===== src/rtl/flygoat_tune_pkg.sv =====
`default_nettype none
// ============================================================================
// Module : flygoat_tune_pkg
// Brief  : Shared types, widths and the four hard-wired tune tables for the
//          TT02 tune player.
// Rev    : 1.0  initial release
// ============================================================================
package flygoat_tune_pkg;

  localparam int NOTE_W  = 4;
  localparam int DUR_W   = 4;
  localparam int STEPS   = 16;
  localparam int STEP_W  = $clog2(STEPS);
  localparam int HALF_W  = 6;   // half periods reach 32 clocks
  localparam int BEATS_W = 5;   // beat count reaches 16 (dur==0)

  typedef struct packed {
    logic [NOTE_W-1:0] note;
    logic [DUR_W-1:0]  dur;
  } entry_t;

  // Note n=1..15 maps to a half period of 34-2n clocks (32 down to 4).
  function automatic logic [HALF_W-1:0] half_period(input logic [NOTE_W-1:0] note);
    return HALF_W'(34) - {1'b0, note, 1'b0};
  endfunction

  // A stored duration of zero stands for the longest note, 16 beats.
  function automatic logic [BEATS_W-1:0] dur_beats(input logic [DUR_W-1:0] dur);
    return (dur == '0) ? BEATS_W'(16) : {1'b0, dur};
  endfunction

  // Tune ROM: sel picks one of four tunes, idx the entry within it.
  function automatic entry_t tune_entry(input logic [1:0] sel, input logic [STEP_W-1:0] idx);
    entry_t e;
    e.note = '0;
    e.dur  = 4'd1;
    case (sel)
      2'd0: e.note = (idx == 4'd15) ? 4'd0 : idx + 4'd1;
      2'd1: begin
        e.note = (idx == 4'd15) ? 4'd0 : 4'd15 - idx;
        e.dur  = 4'd2;
      end
      2'd2: e.note = idx[0] ? 4'd8 : 4'd1;
      default: e.note = 4'd8;
    endcase
    return e;
  endfunction

endpackage
`default_nettype wire


===== src/rtl/flygoat_tt02_play_tune_tone_gen.sv =====
`default_nettype none
// ============================================================================
// Module : tune_tone_gen
// Brief  : Square-wave generator; toggles the tone every i_half clocks while
//          enabled, restarting from a low phase on request.
// Rev    : 1.0  initial release
// ============================================================================
module tune_tone_gen
  import flygoat_tune_pkg::*;
(
  input  logic              clk,
  input  logic              rst,
  input  logic [HALF_W-1:0] i_half,
  input  logic              i_en,
  input  logic              i_restart,
  output logic              o_tone
);

  logic [HALF_W-1:0] tone_cnt_q, tone_cnt_d;
  logic              tone_q, tone_d;

  // Next-state: restart and rests park the counter and tone low.
  always_comb begin
    tone_cnt_d = tone_cnt_q;
    tone_d     = tone_q;
    if (rst || i_restart || !i_en) begin
      tone_cnt_d = '0;
      tone_d     = 1'b0;
    end else if (tone_cnt_q == i_half - HALF_W'(1)) begin
      tone_cnt_d = '0;
      tone_d     = ~tone_q;
    end else begin
      tone_cnt_d = tone_cnt_q + HALF_W'(1);
    end
  end

  // Tone state registers.
  always_ff @(posedge clk) begin
    tone_cnt_q <= tone_cnt_d;
    tone_q     <= tone_d;
  end

  assign o_tone = tone_q;

endmodule
`default_nettype wire


===== src/rtl/flygoat_tt02_play_tune.sv =====
`default_nettype none
// ============================================================================
// Module : flygoat_tt02_play_tune
// Brief  : TT02 tune player top. Beat timer and step sequencer walk a
//          16-entry tune; a tone generator drives a differential speaker.
// Rev    : 1.0  initial release
// ============================================================================
module flygoat_tt02_play_tune
  import flygoat_tune_pkg::*;
#(
  parameter int MAX_COUNT = 10000
) (
  input  logic [7:0] io_in,
  output logic [7:0] io_out
);

  localparam int CNT_W = $clog2(MAX_COUNT);

  logic       clk;
  logic       rst;
  logic [1:0] db_sel;
  logic       unused_io;

  assign clk       = io_in[0];
  assign rst       = io_in[1];
  assign db_sel    = io_in[3:2];
  assign unused_io = &{1'b0, io_in[7:4]};

  logic [CNT_W-1:0]   beat_cnt_q, beat_cnt_d;
  logic [BEATS_W-1:0] beats_left_q, beats_left_d;
  logic [STEP_W-1:0]  step_q, step_d;
  logic [1:0]         db_q, db_d;
  logic [7:0]         io_out_q, io_out_d;

  entry_t cur_entry;
  entry_t next_entry;
  entry_t first_entry;
  logic   restart;
  logic   beat_wrap;
  logic   advance;
  logic   tone;
  logic   [1:0] speaker;

  // Sequencer next-state; a tune-select change restarts exactly like reset.
  always_comb begin
    cur_entry    = tune_entry(db_q, step_q);
    next_entry   = tune_entry(db_q, step_q + STEP_W'(1));
    first_entry  = tune_entry(db_sel, '0);
    restart      = rst || (db_sel != db_q);
    beat_wrap    = (beat_cnt_q == CNT_W'(MAX_COUNT - 1));
    advance      = beat_wrap && (beats_left_q == BEATS_W'(1));
    speaker      = (cur_entry.note == '0) ? 2'b00 : {~tone, tone};

    beat_cnt_d   = beat_cnt_q;
    beats_left_d = beats_left_q;
    step_d       = step_q;
    db_d         = db_sel;
    io_out_d     = {2'b00, step_q, speaker};

    if (restart) begin
      beat_cnt_d   = '0;
      step_d       = '0;
      beats_left_d = dur_beats(first_entry.dur);
      io_out_d     = 8'h00;
    end else begin
      beat_cnt_d = beat_wrap ? '0 : beat_cnt_q + CNT_W'(1);
      if (advance) begin
        step_d       = step_q + STEP_W'(1);
        beats_left_d = dur_beats(next_entry.dur);
      end else if (beat_wrap) begin
        beats_left_d = beats_left_q - BEATS_W'(1);
      end
    end
  end

  // Sequencer and output registers.
  always_ff @(posedge clk) begin
    beat_cnt_q   <= beat_cnt_d;
    beats_left_q <= beats_left_d;
    step_q       <= step_d;
    db_q         <= db_d;
    io_out_q     <= io_out_d;
  end

  tune_tone_gen u_tone_gen (
    .clk       (clk),
    .rst       (rst),
    .i_half    (half_period(cur_entry.note)),
    .i_en      (cur_entry.note != '0),
    .i_restart (restart || advance),
    .o_tone    (tone)
  );

  assign io_out = io_out_q;

endmodule
`default_nettype wire


===== config.mk =====
export PLATFORM = asap7
export DESIGN_NAME = flygoat_tt02_play_tune
export DESIGN_NICKNAME = d
export VERILOG_FILES = /design/src/rtl/flygoat_tune_pkg.sv /design/src/rtl/flygoat_tt02_play_tune_tone_gen.sv /design/src/rtl/flygoat_tt02_play_tune.sv
export SDC_FILE = /design/constraint.sdc
export NUM_CORES = 1
export LEC_CHECK = 0
export ABC_AREA = 1
export BUFFER_PORTS_ARGS = -buffer_cell BUFx2_ASAP7_75t_R
export CORE_MARGIN = 1
export CORE_UTILIZATION = 40
export CORNER = BC
export DETAILED_ROUTE_END_ITERATION = 10
export GPL_ROUTABILITY_DRIVEN = 0
export HOLD_SLACK_MARGIN = 10.0
export PLACE_DENSITY_LB_ADDON = 0.12
export SETUP_SLACK_MARGIN = 50.0
export SLEW_MARGIN = 20
export SYNTH_ARGS = -nofsm -noshare
export SYNTH_HDL_FRONTEND = slang
export SYNTH_SLANG_ARGS = --single-unit

===== constraint.sdc =====
# times in ps, capacitances in fF
create_clock -name io_in -period 220 [get_ports io_in]
set_clock_uncertainty 20 [all_clocks]
set_input_delay 22 -clock io_in [delete_from_list [all_inputs] [get_ports io_in]]
set_output_delay 22 -clock io_in [all_outputs]
set_load 2 [all_outputs]

===== asap7_excerpts/config.mk =====
# Excerpt of asap7/config.mk
# The design's config.mk overrides what is set with ?=.
export DONT_USE_CELLS          = *x1p*_ASAP7* *xp*_ASAP7*
export DONT_USE_CELLS          += SDF* ICG*
export MIN_ROUTING_LAYER       ?= M2
export MIN_CLK_ROUTING_LAYER   ?= M4
export MAX_ROUTING_LAYER       ?= M7

===== asap7_excerpts/tech.lef =====
# Excerpt of asap7/lef/asap7_tech_1x_201209.lef
LAYER M1
  TYPE ROUTING ;
  DIRECTION VERTICAL ;
  PITCH 0.036 ;
  WIDTH 0.018 ;
END M1
LAYER M2
  TYPE ROUTING ;
  DIRECTION HORIZONTAL ;
  WIDTH 0.018 ;
  PITCH 0.045 0.036 ;
END M2
LAYER M3
  TYPE ROUTING ;
  DIRECTION VERTICAL ;
  PITCH 0.036 ;
  WIDTH 0.018 ;
END M3
LAYER M4
  TYPE ROUTING ;
  DIRECTION HORIZONTAL ;
  PITCH 0.048 ;
  WIDTH 0.024 ;
END M4
LAYER M5
  TYPE ROUTING ;
  DIRECTION VERTICAL ;
  PITCH 0.048 ;
  WIDTH 0.024 ;
END M5
LAYER M6
  TYPE ROUTING ;
  DIRECTION HORIZONTAL ;
  PITCH 0.064 ;
  WIDTH 0.032 ;
END M6
LAYER M7
  TYPE ROUTING ;
  DIRECTION VERTICAL ;
  PITCH 0.064 ;
  WIDTH 0.032 ;
  TYPE ROUTING ;
  DIRECTION VERTICAL ;
END M7
# Excerpt of asap7/lef/asap7sc7p5t_28_R_1x_220121a.lef
SITE asap7sc7p5t
  CLASS CORE ;
  SIZE 0.054 BY 0.270 ;
END asap7sc7p5t

===== asap7_excerpts/setRC.tcl =====
# Excerpt of asap7/setRC.tcl
# kohm/um and fF/um, for estimates until the routed wires are extracted.
set_layer_rc -layer M2 -resistance 4.62311E-02 -capacitance 1.84542E-01
set_layer_rc -layer M3 -resistance 3.63251E-02 -capacitance 1.53955E-01
set_layer_rc -layer M4 -resistance 2.03083E-02 -capacitance 1.89434E-01
set_layer_rc -layer M5 -resistance 1.93005E-02 -capacitance 1.71593E-01
set_layer_rc -layer M6 -resistance 1.18619E-02 -capacitance 1.76146E-01
set_layer_rc -layer M7 -resistance 1.25311E-02 -capacitance 1.47030E-01
set_wire_rc -signal -resistance 3.23151E-02 -capacitance 1.73323E-01
set_wire_rc -clock -resistance 5.13971E-02 -capacitance 1.44549E-01

===== asap7_excerpts/cells.lib =====
/* Parts of the Liberty data used for synthesis and timing (excerpt, values as in the source).
   Cells: for some kinds of gate, the type with the most instances after synthesis of the first run.
   The tables are samples, cut to their first index points. All files have the units and conditions
   of the first. Everything else is left out. */
/* asap7/lib/NLDM/asap7sc7p5t_INVBUF_RVT_FF_nldm_220122.lib.gz */
library (asap7sc7p5t_INVBUF_RVT_FF_nldm_211120) {
  delay_model : table_lookup;
  capacitive_load_unit (1,ff);
  leakage_power_unit : "1pW";
  time_unit : "1ps";
  voltage_unit : "1V";
  nom_temperature : 0;
  nom_voltage : 0.77;
  operating_conditions (PVT_0P77V_0C) {
    process : 1;
    temperature : 0;
    voltage : 0.77;
  }
  cell (INVx1_ASAP7_75t_R) {
    area : 0.04374;
    leakage_power () {
      value : 32.6162;
    }
    pin (Y) {
      direction : output;
      function : "!A";
      max_capacitance : 46.08;
    }
    pin (A) {
      direction : input;
      capacitance : 0.683716;
    }
  }
}
/* asap7/lib/NLDM/asap7sc7p5t_SIMPLE_RVT_FF_nldm_211120.lib.gz */
library (asap7sc7p5t_SIMPLE_RVT_FF_nldm_250407) {
  power_lut_template (power_template_7x7) {
    variable_1 : input_transition_time;
    variable_2 : total_output_net_capacitance;
  }
  cell (AND3x1_ASAP7_75t_R) {
    area : 0.08748;
    cell_leakage_power : 64.4823;
    leakage_power () {
      value : 64.4823;
    }
    pin (Y) {
      direction : output;
      function : "(A * B * C)";
      max_capacitance : 46.08;
    }
    pin (A) {
      direction : input;
      capacitance : 0.653322;
    }
    pin (B) {
      direction : input;
      capacitance : 0.612447;
    }
    pin (C) {
      direction : input;
      capacitance : 0.645417;
    }
  }
  cell (NAND2x1_ASAP7_75t_R) {
    area : 0.08748;
    cell_leakage_power : 73.0228;
    leakage_power () {
      value : 73.0228;
    }
    pin (Y) {
      direction : output;
      function : "(!A) + (!B)";
      max_capacitance : 46.08;
      internal_power () {
        related_pin : "B";
        rise_power (power_template_7x7) {
          index_1 ("5, 10, 20");
          index_2 ("0.72, 1.44");
          values ( \
            "0.258992, 0.283162", \
            "0.236216, 0.257186", \
            "0.228164, 0.240709" \
          );
        }
      }
    }
    pin (A) {
      direction : input;
      capacitance : 1.07898;
    }
    pin (B) {
      direction : input;
      capacitance : 1.08055;
    }
  }
  cell (NOR2x1_ASAP7_75t_R) {
    area : 0.08748;
    cell_leakage_power : 45.8729;
    leakage_power () {
      value : 45.8729;
    }
    pin (Y) {
      direction : output;
      function : "(!A * !B)";
      max_capacitance : 46.08;
    }
    pin (A) {
      direction : input;
      capacitance : 1.08944;
    }
    pin (B) {
      direction : input;
      capacitance : 1.10419;
    }
  }
}
/* asap7/lib/NLDM/asap7sc7p5t_SEQ_RVT_FF_nldm_220123.lib */
library (asap7sc7p5t_SEQ_RVT_FF_nldm_220123) {
  power_lut_template (passive_power_template_7x1) {
    variable_1 : input_transition_time;
  }
  cell (DFFHQNx1_ASAP7_75t_R) {
    area : 0.2916;
    leakage_power () {
      value : 150.698;
    }
    pin (QN) {
      direction : output;
      function : "IQN";
      max_capacitance : 46.08;
    }
    pin (CLK) {
      direction : input;
      capacitance : 0.52201;
      internal_power () {
        when : "(!D * !QN)";
        fall_power (passive_power_template_7x1) {
          index_1 ("5, 10");
          values ( \
            "0.729938, 0.724046" \
          );
        }
      }
    }
    pin (D) {
      direction : input;
      capacitance : 0.62135;
    }
    ff (IQN,IQNN) {
      clocked_on : "CLK";
      next_state : "!D";
    }
  }
}

# Yosys cells after proc, flatten, opt, wreduce, memory -nomap -nowiden
# Cells that the tools add are included.
# W data, S select, Z words.
[word_totals] reg_bits=40 in_bits=8 out_inout_bits=8 elab_cells=51
[op_classes] addsub=7 n_eq_ne=8 muxes=11 n_bitwise=1 n_reduce_logical=15
[ops] operator="$mux W5" count=5
[ops] operator="$add A14 B1 Y14 const B" count=1
[ops] operator="$eq A14 B14 Y1 const B" count=1
[ops] operator="$logic_not A4 Y1" count=3
[ops] operator="$mux W4" count=3
[ops] operator="$pmux W4 S3" count=1
[ops] operator="$add A6 B1 Y6 const B" count=1
[ops] operator="$eq A6 B6 Y1" count=1
[ops] operator="$reduce_or A2 Y1" count=3
[ops] operator="$sub A6 B1 Y6 const B" count=1
[ops] operator="$sub A6 B5 Y6 const A" count=1
[ops] operator="$eq A5 B1 Y1 const B" count=1
[ops] operator="$sub A5 B1 Y5 const B" count=1
[ops] operator="$add A4 B1 Y4 const B" count=1
[ops] operator="$eq A2 B1 Y1 const B" count=2
[ops] operator="$eq A4 B4 Y1 const B" count=1
[ops] operator="$logic_or A1 B1 Y1" count=4
[ops] operator="$mux W2" count=2
[ops] operator="$reduce_bool A4 Y1" count=1
[ops] operator="$sub A4 B4 Y4 const A" count=1
[ops] operator="$reduce_bool A3 Y1" count=1
[ops] operator="$eq A2 B2 Y1 const B" count=1
[ops] operator="$logic_not A2 Y1" count=1
[ops] operator="$ne A2 B2 Y1" count=1
[ops] operator="3 further kinds" count=3

# Longest topological paths before layout
# Gate-level depths: netlist of the first run.
[depth] depth_word=7 depth_mapped=12 mapped_depth_nobuf=11

# By module
# A second synthesis of the first run with hierarchy kept.
[hier_totals] cells_unflattened=285 hier_area_um2=35.196
[by_module_without_submodules] module="flygoat_tt02_play_tune" instances=1 cells_each=200 area_each_um2=24.932 seq_area_each_um2=9.040
[by_module_without_submodules] module="tune_tone_gen" instances=1 cells_each=85 area_each_um2=10.264 seq_area_each_um2=2.041

# Worst setup path after synthesis of the first run
# Ideal clock, no wire load.
[synth_timing] kind="register -> register" startpoint="register step_q[1]" endpoint="register u_tone_gen.tone_cnt_q[0]" setup_time_ps=15.3 arrival_ps=209.8 required_ps=184.7 setup_slack_ps=-25.0 stages_incl_launch_ff=10 path_buffers=1 period_less_slack_ps=245.0 path_cell_list="DFFHQNx1 > NAND3x1 > OAI21x1 > NOR2x2 > XOR2x1 > XOR2x1 > NOR2x2 > AO21x1 > BUFx6f > NOR2x2"
[synth_between] elab_chain_len=7 elab_cells_between_ends=13 classes_between="add/sub: 4; eq/ne: 2; mux: 3; reduce/logical: 4"
[synth_rtl] element="from (decl)" line_no="flygoat_tt02_play_tune.sv:31" rtl="logic [STEP_W-1:0] step_q, step_d;"
[synth_rtl] element="from (signal assigned)" line_no="flygoat_tt02_play_tune.sv:80" rtl="step_q <= step_d;"
[synth_rtl] element="$sub A4 B4 Y4, or another cell as far along" line_no="flygoat_tune_pkg.sv:40" rtl="e.note = (idx == 4'd15) ? 4'd0 : 4'd15 - idx;"
[synth_rtl] element="$mux W4 (on tied branches)" line_no="flygoat_tune_pkg.sv:40, flygoat_tune_pkg.sv:38"
[synth_rtl] element="$pmux W4 S3 (*)" line_no="flygoat_tune_pkg.sv:37" rtl="case (sel)"
[synth_rtl] element="$sub A6 B5 Y6 / $reduce_bool A4 Y1 (equally long branches)" line_no="flygoat_tune_pkg.sv:24, flygoat_tt02_play_tune.sv:89"
[synth_rtl] element="$sub A6 B1 Y6 / $logic_not A1 Y1 (equally long branches)" line_no="flygoat_tt02_play_tune_tone_gen.sv:29, flygoat_tt02_play_tune_tone_gen.sv:26"
[synth_rtl] element="$eq A6 B6 Y1 / $logic_or A1 B1 Y1 (equally long branches)" line_no="flygoat_tt02_play_tune_tone_gen.sv:29, flygoat_tt02_play_tune_tone_gen.sv:26"
[synth_rtl] element="$reduce_or A2 Y1 (no source line) (*)"
[synth_rtl] element="to (signal assigned)" line_no="flygoat_tt02_play_tune_tone_gen.sv:39" rtl="tone_cnt_q <= tone_cnt_d;"
[synth_rtl] element="to (decl)" line_no="flygoat_tt02_play_tune_tone_gen.sv:19" rtl="logic [HALF_W-1:0] tone_cnt_q, tone_cnt_d;"
# Every way passes the cells marked *; elsewhere a longest branch is shown, timed or not.
# A chain may end at the register's enable or synchronous reset.

# The excerpt's cells in the synthesized netlist of the first run
[synth_cells_by_type] lib_cell="DFFHQNx1" count=38 total_area_um2=11.081
[synth_cells_by_type] lib_cell="INVx1" count=36 total_area_um2=1.575
[synth_cells_by_type] lib_cell="NAND2x1" count=22 total_area_um2=1.925
[synth_cells_by_type] lib_cell="NOR2x1" count=20 total_area_um2=1.750
[synth_cells_by_type] lib_cell="AND3x1" count=14 total_area_um2=1.225
[synth_cells_by_type] lib_cell="other types (22)" count=119 total_area_um2=13.968
[synth_cells_by_type] lib_cell="total" count=249 total_area_um2=31.522

==> key figures, run 1 <==
Power and ir drop
  • Leak Pwr: 34.8 nW
  • Combinational power share: 0%
  • Reg power frac: 15.2%
  • Sw power: 0.000748 W
  • Power Dens Cells: 42900 mW/mm²
  • Clk pwr share: 84.8%
  • Net Sw Frac: 35.0%
  • Cell Int Power: 0.00139 W
  • Max IR drop VDD: 9870 µV

Drt
  • Wire length on M4: 87 µm
  • DR iter-0 viols: 34
  • Wire per inst: 1.30 µm
  • Vias: 2572
  • Drt pass-1 iters: 2
  • Avg Vias per Cell: 5.59
  • M3 routed WL: 257 µm
  • DRT M2 WL: 188 µm
  • DRC viols: 0
  • Antenna-violating nets left: 0
  • Highest metal layer with signal wires: M5
  • Final WL: 598 µm

Critical path
  • Crit path required time: 231 ps
  • Critical path's most frequent cell: BUFx6f
  • Max FO, Critical Path: 3
  • R2R Setup Slk: -83 ps
  • Critical Path Start Type: clock port
  • Max stage delay on crit path: 18 ps
  • CP cell instances: BUFx6f, BUFx6f, AOI21x1, OAI21x1, NOR2x2, BUFx3, BUFx6f, BUFx6f, INVx2, AO21x2, BUFx6f, BUFx6f, NOR2x2, BUFx6f, BUFx6f, INVx2, AO21x1, BUFx3, BUFx6f, NOR2x2
  • Crit. End Element: register
  • Worst Path Class, Setup: clock port to register
  • Reg2reg start: db_q[0]$_DFF_P_
  • Worst EP arrival: 333 ps
  • Crit path max-delay cell type: AO21x2
  • R2R Path End: u_tone_gen.tone_cnt_q[1]$_SDFF_PP0_
  • Cells on worst reg2reg path: 18

Yosys
  • Register area share after synthesis: 35.2%
  • Post-Syn Area: 31.5 µm²
  • Top cell type's share of synthesized area: 35.2%
  • Cell taking the most area after synthesis: DFFHQNx1
  • Synthesized area per cell: 0.127 µm²
  • Largest cells by area after synthesis: DFFHQNx1 35%, XOR2x2 6.6%, NAND2x1 6.1%
  • Yosys cell types: 27
  • Gate Count Post-Synth: 249
  • Seq cells post-synth: 38
  • YS warnings: 1

Final layout
  • Final nets: 394
  • Inserted Diodes: 0
  • Area delta synth->final: 58.0%
  • Storage element area: 11.1 µm²
  • Final std cell area, no fill: 49.8 µm²
  • Fill cells: 386
  • Multi-input logic area: 18.5 µm²
  • Share of post-route cells with drive strength above 1: 59.8%

Run
  • Max-cap violations: 0

Min path
  • Hold path start: io_in[3]
  • Hold Crit Class: clock port to register
  • Hold path depth: 2
  • Endpoint of the worst hold path: db_q[1]$_DFF_P_

Timing
  • Final hold violation count: 6
  • Setup slack after layout: -102 ps
  • Setup violators final: 42
  • Slew HR: 87.1%
  • Max Transition Viols Final: 0
  • Minimum hold slack: -38.2 ps
  • Worst-margin pin slew: 41.2 ps
  • Unrepaired setup endpoints after global routing: yes

Clock network
  • Worst-Skew Late Latency: 40 ps
  • # hold bufs at CTS: 0
  • CTS clk-pin slew, worst paths: 28 ps
  • TritonCTS clock tree: built

Floorplanning
  • Io pins: 16
  • Die width: 10.9 µm
  • Std-Cell Rows: 32
  • Die ar.: 118 µm²
  • Die Ht: 10.9 µm
  • Initial Utilization: 41.4%
  • Core area: 76.0 µm²

Run status
  • Failing checks: negative hold slack, negative setup slack
  • Status: complete, but fails checks

Global routing
  • First-pass GRT wire length: 1030 µm
  • GRT Util Overall: 7.99%
  • Vias in the first global route: 3269
  • Overflow after GRT: 0
  • Largest net degree at the start of global routing: 13

Placement
  • Pre-CTS setup slack: -73.8 ps
  • Dpl hpwl: 372 µm
  • Placed instance area: 37.5 µm²
  • Port bufs: 6
==> routing by layer <==
layer  GRT usage [%]  vias to the layer above
M7                 0                        -
M6                 0                        0
M5              14.4                        0
M4              10.2                       99
M3              8.59                      185
M2              9.21                     1233
M1                 -                     1055
==> area by class of cell <==
cell class,instances,area share (%)
inverters,37,3.69
clock buffers,71,16.5
multi-input cells,161,37.1
well taps,64,3.75
clock inverters,19,4.04
flip-flops and latches,38,22.3
tie cells,2,0.176
repair buffers,68,12.5
==> layout by cell type (no fill, tap or decap), drive strengths merged, types with 9 or more instances in the layout <==
cell / count
AO21: 9
XOR2: 15
OA21: 12
OAI21: 12
NOR2: 32
AND2: 13
BUF: 139
INV: 55
AND3: 14
AOI21: 12
DFFHQN: 38
NAND2: 22
==> power groups by stage <==
stage / registers [W] / clock network [W] / logic [W]
after global placement: 0.000335 / 0.000426 / 0.000000553
after detailed placement: 0.000335 / 0.000426 / 0.000000553
after global routing: 0.000325 / 0.00190 / 0.000000656
after CTS: 0.000325 / 0.00173 / 0.000000555
after floorplan: 0.000335 / 0.000477 / 0.00000132
final: 0.000325 / 0.00181 / 0.000000588
==> what timing repair did <==
| item | in CTS | in global routing |
|---|---|---|
| gates cloned | 0 | 0 |
| pin swaps | 15 | 16 |
| gates resized for setup | 60 | 23 |
| endpoints found under the setup margin | 56 | 62 |
| setup buffers | 18 | 9 |
==> cell families (layout without fill, tap and decap cells) <==
logic type	after synthesis	in the layout	share of synthesized area [%]
DFF	38	38	35.2
buffers and inverters	49	195	8.56
other	1	2	0.139
and+or+nand+nor	97	97	31.1
AOI/OAI and AO/OA	46	46	15.8
xor gates and xnor gates	18	18	9.25
==> critical path: cells and delay by family <==
family / cells / cell delay, ps
buffers and inverters: 13 / 141
AOI/OAI and AO/OA: 4 / 55
and+or+nand+nor: 3 / 22
==> registers in the layout, indices dropped and copies added, names as in the netlist <==
signal / count
u_tone_gen.tone_cnt_q: 6
beat_cnt_q: 14
u_tone_gen.o_tone: 1
io_out: 6
beats_left_q: 5
step_q: 4
db_q: 2
==> Yosys cell counts <==
cell and instances:
AND2x2 12, NOR2x2 12, DFFHQNx1 38, AOI21x1 12, NAND2x1 22, OAI21x1 12
AND2x4 1, TIELOx1 1, OR4x1 5, NOR3x1 1, XOR2x2 13, NOR2x1 20
BUFx2 4, OA21x2 12, BUFx6f 3, INVx5 1, XNOR2x2 3, OAI22x1 1
INVx2 5, INVx1 36, AO21x1 7, AO21x2 2, AND4x1 3, AND3x1 14
OR2x2 2, NAND3x1 5, XOR2x1 2
==> worst max path at each step <==
stage	from	end	slack, ps	depth (start not counted)
6_report	io_in[3]	u_tone_gen.tone_cnt_q[1]$_SDFF_PP0_	-102	20
5_1_grt	io_in[3]	u_tone_gen.tone_cnt_q[1]$_SDFF_PP0_	-110	20
4_1_cts	io_in[3]	u_tone_gen.tone_cnt_q[1]$_SDFF_PP0_	-103	20
3_5_place_dp	io_in[3]	u_tone_gen.tone_cnt_q[0]$_SDFF_PP0_	-74	9
3_3_place_gp	io_in[3]	u_tone_gen.tone_cnt_q[0]$_SDFF_PP0_	-74	9
2_1_floorplan	io_in[3]	u_tone_gen.tone_cnt_q[0]$_SDFF_PP0_	-50	10
==> through the flow <==
step	util, %	power, W	hold WS (ps)	setup TNS (ps)	cells
final	65.5	0.00214	-38.2	-1799	460
after global routing	65.5	0.00222	-40.3	-2013	460
after CTS	63.3	0.00205	-38.9	-1787	451
after detailed placement	49.3	0.000762	-20.2	-1122	357
after global placement	49.3	0.000762	-20.2	-1123	357
after floorplan	-	0.000813	-20.2	-550	250
Power figures use the tool's default switching activity.
==> run 2: changes to the inputs <==
RECOVER_POWER = 100   (was not set)
==> run 2 against run 1 <==
Flip-flop and latch count is the same; first-iteration DRC count down 24%; largest power group unchanged; sequential power about the same; the run still ends with negative hold slack, negative setup slack unresolved; routed wire length unchanged; worst hold slack hardly changed; register-to-register slack about the same; critical path depth did not move.
==> key figures, run 2 (synthesis gave the netlist of run 1 again) <==
Floorplanning
  • Core area: 76.0 µm² (unchanged)
  • Die width: 10.9 µm (unchanged)
  • Die ar.: 118 µm² (unchanged)
  • Std-Cell Rows: 32 (unchanged)
  • Die Ht: 10.9 µm (unchanged)
  • Initial Utilization: 41.4% (unchanged)
  • Io pins: 16 (unchanged)

Clock network
  • Worst-Skew Late Latency: 40 ps (about the same)
  • TritonCTS clock tree: built (unchanged)
  • # hold bufs at CTS: 0 (unchanged)
  • CTS clk-pin slew, worst paths: 28 ps (about the same)

Power and ir drop
  • Max IR drop VDD: 9870 µV (about the same)
  • Power Dens Cells: 43200 mW/mm² (was 42900 mW/mm²)
  • Leak Pwr: 34.3 nW (was 34.8 nW)

Drt
  • Drt pass-1 iters: 2 (unchanged)
  • DR iter-0 viols: 26 (was 34)
  • Vias: 2569 (was 2572)
  • Antenna-violating nets left: 0 (unchanged)
  • Final WL: 598 µm (unchanged)
  • Wire per inst: 1.30 µm (unchanged)
  • DRC viols: 0 (unchanged)
  • Avg Vias per Cell: 5.58 (was 5.59)

Final layout
  • Final cell count without fillers: 460 (unchanged)
  • Share of post-route cells with drive strength above 1: 58.6% (was 59.8%)
  • Area delta synth->final: 57.2% (was 58.0%)
  • Leading cell types in the layout, fill and taps excluded: 56 x BUFx3, 44 x BUFx2, 37 x DFFHQNx1 (was 69 x BUFx3, 36 x DFFHQNx1, 31 x BUFx2)
  • Largest Register: beat_cnt_q (unchanged)
  • Inserted Diodes: 0 (unchanged)
  • Final nets: 394 (unchanged)
  • Max FFs per register: 14 (unchanged)
  • Commonest non-fill, non-tap cell in the layout: BUFx3 (unchanged)

Global routing
  • First-pass GRT wire length: 1030 µm (unchanged)
  • GRT Util Overall: 7.99% (unchanged)
  • Largest net degree at the start of global routing: 13 (unchanged)
  • Overflow after GRT: 0 (unchanged)
  • Vias in the first global route: 3269 (unchanged)

Critical path
  • Worst EP arrival: 333 ps (about the same)
  • Crit. End Element: register (unchanged)
  • Crit path required time: 231 ps (about the same)
  • Max FO, Critical Path: 3 (unchanged)
  • Worst Path Class, Setup: clock port to register (unchanged)
  • Critical Path Start Type: clock port (unchanged)

Run
  • Max-cap violations: 0 (unchanged)

Placement
  • Pre-CTS setup slack: -73.8 ps (unchanged)
  • Port bufs: 6 (unchanged)
  • Dpl hpwl: 372 µm (unchanged)
  • Placed instance count: 357 (unchanged)

Timing
  • Setup slack after layout: -102 ps (about the same)
  • Setup violators final: 44 (was 42)
  • Minimum hold slack: -38.2 ps (about the same)
  • Final hold violation count: 6 (unchanged)
  • Unrepaired setup endpoints after global routing: yes (unchanged)
  • Max Transition Viols Final: 0 (unchanged)
  • Slew HR: 85.9% (was 87.1%)
  • Worst-margin pin slew: 45.2 ps (was 41.2 ps)

Run status
  • Status: complete, but fails checks (unchanged)
  • Failing checks: negative hold slack, negative setup slack (unchanged)

Min path
  • Hold Crit Class: clock port to register (unchanged)
## run 2: layout make-up
cell class | instances | area, µm²
Timing Repair Buffer | 68 | 6.02
Inverter | 37 | 1.79
Clock buffer | 71 | 8.21
Tie cell | 2 | 0.0875
Multi-Input combinational cell | 161 | 18.5
Tap cell | 64 | 1.87
Clock inverter | 19 | 2.01
Sequential cell | 38 | 11.1
Fill cell | 394 | 26.5
## run 2: report_power, final
| part | internal, W | switching, W | total [W] | leakage, nW |
|---|---|---|---|---|
| registers | 0.000325 | 0 | 0.000325 | 5.06 |
| clock network | 0.00107 | 0.000748 | 0.00181 | 12.5 |
| logic | 0 | 0.000000571 | 0.000000588 | 16.7 |
## run 2: stage by stage
stage	hold slack [ps]	total power (W)	cell area, µm²	TNS, ps	util [%]
global route	-40.3	0.00222	49.6	-2014	65.2
global placement	-20.2	0.000762	37.5	-1123	49.3
floorplan	-20.2	0.000813	32.1	-550	-
detailed placement	-20.2	0.000762	37.5	-1122	49.3
CTS	-38.9	0.00205	48.1	-1787	63.3
finish	-38.2	0.00214	49.6	-1798	65.2
## run 2: worst max-delay path, cell delays in order
cell and delay, ps:
BUFx6f 10, BUFx6f 11, AOI21x1 9, OAI21x1 13, NOR2x2 9, BUFx3 13, BUFx6f 11, BUFx6f 11
INVx2 4, AO21x2 18, BUFx6f 13, BUFx6f 12, NOR2x2 7, BUFx6f 13, BUFx6f 11, INVx2 4
AO21x1 15, BUFx3 15, BUFx6f 15, NOR2x2 6
## run 2: repair_timing
action / CTS / global route
gates resized for setup: 60 / 23
cloned: 0 / 0
pin swaps: 15 / 16
setup buffers: 18 / 9
endpoints found under the setup margin: 56 / 62
## run 2: final timing paths
path | from | end | slack (ps) | cells after the start
max | io_in[3] | u_tone_gen.tone_cnt_q[1]$_SDFF_PP0_ | -102 | 20
min | io_in[3] | db_q[1]$_DFF_P_ | -38 | 2
max reg2reg | db_q[0]$_DFF_P_ | u_tone_gen.tone_cnt_q[1]$_SDFF_PP0_ | -83 | 18
min reg2reg | u_tone_gen.o_tone$_SDFFE_PP0P_ | io_out[0]$_SDFF_PP0_ | 23 | 1
## run 2: routing by layer
metal / track usage [%] / part of all wire [%] / up-vias / routed length (µm)
M7: 0 / 0 / - / 0
M6: 0 / 0 / 0 / 0
M5: 14.4 / 11 / 0 / 63
M4: 10.2 / 15 / 91 / 87
M3: 8.59 / 43 / 190 / 259
M2: 9.21 / 31 / 1233 / 188
M1: - / - / 1055 / -
==> run 3: changes to the inputs <==
CAP_MARGIN = 25   (was not set)
CTS_BUF_LIST = BUFx4_ASAP7_75t_R   (was not set)
clock period = 270 ps   (was 220 ps; I/O delays follow)
==> run 3 against run 2 <==
The run still ends with negative hold slack, negative setup slack unresolved; worst setup slack improved by 26 ps; power down 1.1%; flip-flop and latch count unchanged; cell count increased by 0.65%; design area up 4.4%; critical path type unchanged; largest cell class unchanged.
==> key figures, run 3 (synthesis gave the netlist of run 1 again) <==
Floorplanning
  • Io pins: 16 (unchanged)
  • Die Ht: 10.9 µm (unchanged)
  • Die ar.: 118 µm² (unchanged)
  • Die width: 10.9 µm (unchanged)
  • Std-Cell Rows: 32 (unchanged)
  • Initial Utilization: 41.4% (unchanged)
  • Core area: 76.0 µm² (unchanged)

Final layout
  • Leading cell types in the layout, fill and taps excluded: 52 x BUFx6f, 48 x BUFx3, 35 x DFFHQNx1 (was 56 x BUFx3, 44 x BUFx2, 37 x DFFHQNx1)
  • Final Util: 68.0% (was 65.2%)
  • Area delta synth->final: 64.1% (was 57.2%)
  • Share of post-route cells with drive strength above 1: 59.4% (was 58.6%)
  • Commonest non-fill, non-tap cell in the layout: BUFx6f (was BUFx3)
  • Largest Register: beat_cnt_q (unchanged)
  • Final std cell area, no fill: 51.7 µm² (was 49.6 µm²)
  • Final nets: 397 (was 394)
  • Inserted Diodes: 0 (unchanged)
  • Max FFs per register: 14 (unchanged)

Timing
  • Setup slack after layout: -76.1 ps (was -102 ps)
  • Final hold violation count: 2 (was 6)
  • Setup TNS: -1641 ps (was -1798 ps)
  • Slew HR: 87.1% (was 85.9%)
  • Setup violators final: 39 (was 44)
  • Max Transition Viols Final: 0 (unchanged)
  • Worst-margin pin slew: 41.4 ps (was 45.2 ps)
  • Minimum hold slack: -36.5 ps (was -38.2 ps)
  • Unrepaired setup endpoints after global routing: yes (unchanged)

Clock network
  • TritonCTS clock tree: built (unchanged)
  • Worst-Skew Late Latency: 43 ps (was 40 ps)
  • CTS clk-pin slew, worst paths: 18 ps (was 28 ps)

Placement
  • Dpl hpwl: 348 µm (was 372 µm)
  • Placed instance area: 34.3 µm² (was 37.5 µm²)
  • Port bufs: 6 (unchanged)
  • Pre-CTS setup slack: -48.8 ps (was -73.8 ps)

Drt
  • Drt pass-1 iters: 4 (was 2)
  • Antenna-violating nets left: 0 (unchanged)
  • Vias: 2666 (was 2569)
  • DR iter-0 viols: 31 (was 26)
  • Avg Vias per Cell: 5.76 (was 5.58)
  • Final WL: 654 µm (was 598 µm)
  • DRC viols: 0 (unchanged)
  • Wire per inst: 1.41 µm (was 1.30 µm)

Global routing
  • GRT M2 Usage: 8.41% (was 9.21%)
  • First-pass GRT wire length: 1050 µm (was 1030 µm)
  • GR Layer Usage M3: 8.80% (was 8.59%)
  • Vias in the first global route: 3344 (was 3269)
  • Largest net degree at the start of global routing: 13 (unchanged)
  • M4 Use GR: 11.0% (was 10.2%)
  • Overflow after GRT: 0 (unchanged)
  • Most Crowded Layer GR: M5 (unchanged)
  • GRT Util Overall: 8.25% (was 7.99%)

Min path
  • Hold Crit Class: clock port to register (unchanged)
  • Hold path depth: 2 (unchanged)

Critical path
  • Crit path max-delay cell type: AO21x2 (unchanged)
  • Crit path required time: 284 ps (was 231 ps)
  • Max stage delay on crit path: 18 ps (about the same)
  • Critical path's most frequent cell: BUFx6f (unchanged)
  • Max FO, Critical Path: 3 (unchanged)
  • Worst Path Class, Setup: clock port to register (unchanged)
  • Crit. End Element: register (unchanged)
  • Worst EP arrival: 360 ps (was 333 ps)
  • CP cell instances: BUFx6f, BUFx6f, AOI21x1, OAI21x1, NOR2x2, BUFx6f, BUFx6f, BUFx6f, INVx2, AO21x2, BUFx6f, BUFx6f, NOR2x2, BUFx6f, BUFx6f, INVx2, AO21x1, BUFx4f, BUFx6f, NOR2x2 (was BUFx6f, BUFx6f, AOI21x1, OAI21x1, NOR2x2, BUFx3, BUFx6f, BUFx6f, INVx2, AO21x2, BUFx6f, BUFx6f, NOR2x2, BUFx6f, BUFx6f, INVx2, AO21x1, BUFx3, BUFx6f, NOR2x2)
  • Cells on worst reg2reg path: 19 (was 18)
  • Critical Path Start Type: clock port (unchanged)

Run status
  • Status: complete, but fails checks (unchanged)
  • Failing checks: negative hold slack, negative setup slack (unchanged)

Power and ir drop
  • Max IR drop VDD: 9640 µV (was 9870 µV)
  • Leak Pwr: 36.3 nW (was 34.3 nW)
  • Final Power: 0.00212 W (was 0.00214 W)
  • Power Dens Cells: 40900 mW/mm² (was 43200 mW/mm²)

Run
  • Max-cap violations: 0 (unchanged)
==> run 3: where the power goes <==
part / leakage, nW / switching, W / internal [W] / total [W]
clock: 16.0 / 0.000713 / 0.00114 / 0.00185
combinational: 15.2 / 0.000000465 / 0 / 0.000000480
sequential: 5.09 / 0 / 0.000265 / 0.000265
total: 36.3 / 0.000713 / 0.00140 / 0.00212
==> run 3: per-stage QoR <==
stage                     std cells  hold WS, ps
after floorplan                 250        -20.2
after global placement          322        -20.2
after detailed placement        322        -20.2
after CTS                       436        -37.1
after global routing            463        -37.0
final                           463        -36.5
==> run 3: worst paths after layout <==
kind                             start                             endpoint  slack [ps]
min                           io_in[3]                      db_q[1]$_DFF_P_         -36
max reg2reg            db_q[1]$_DFF_P_  u_tone_gen.tone_cnt_q[0]$_SDFF_PP0_         -27
min reg2reg  beat_cnt_q[12]$_SDFF_PP0_            beat_cnt_q[12]$_SDFF_PP0_          21
max                           io_in[3]  u_tone_gen.tone_cnt_q[0]$_SDFF_PP0_         -76
==> run 3: what timing repair did <==
item	4_1_cts	5_1_grt
gates cloned	0	0
resized for setup	98	27
setup buffers	38	27
pin swaps	29	19
hold buffers	0	0
setup endpoints to repair	47	48
==> run 3: routing by layer <==
metal,up-vias,wire [µm]
M7,-,0
M6,0,0
M5,0,93
M4,127,94
M3,235,284
M2,1241,182
M1,1063,-
==> run 3: cell type report <==
type | instances | area (µm²)
tie cells | 2 | 0.0875
repair buffers | 48 | 4.49
multi-input cells | 161 | 18.9
well taps | 64 | 1.87
fillers | 346 | 24.3
flip-flops and latches | 38 | 11.1
inverters | 37 | 1.79
clock buffers | 86 | 10.9
clock inverters | 27 | 2.48
==> run 3: critical path: cells and delay by family <==
family	cells	cell delay, ps
buffers and inverters	13	140
AO/OA/AOI/OAI	4	57
AND/OR/NAND/NOR	3	24
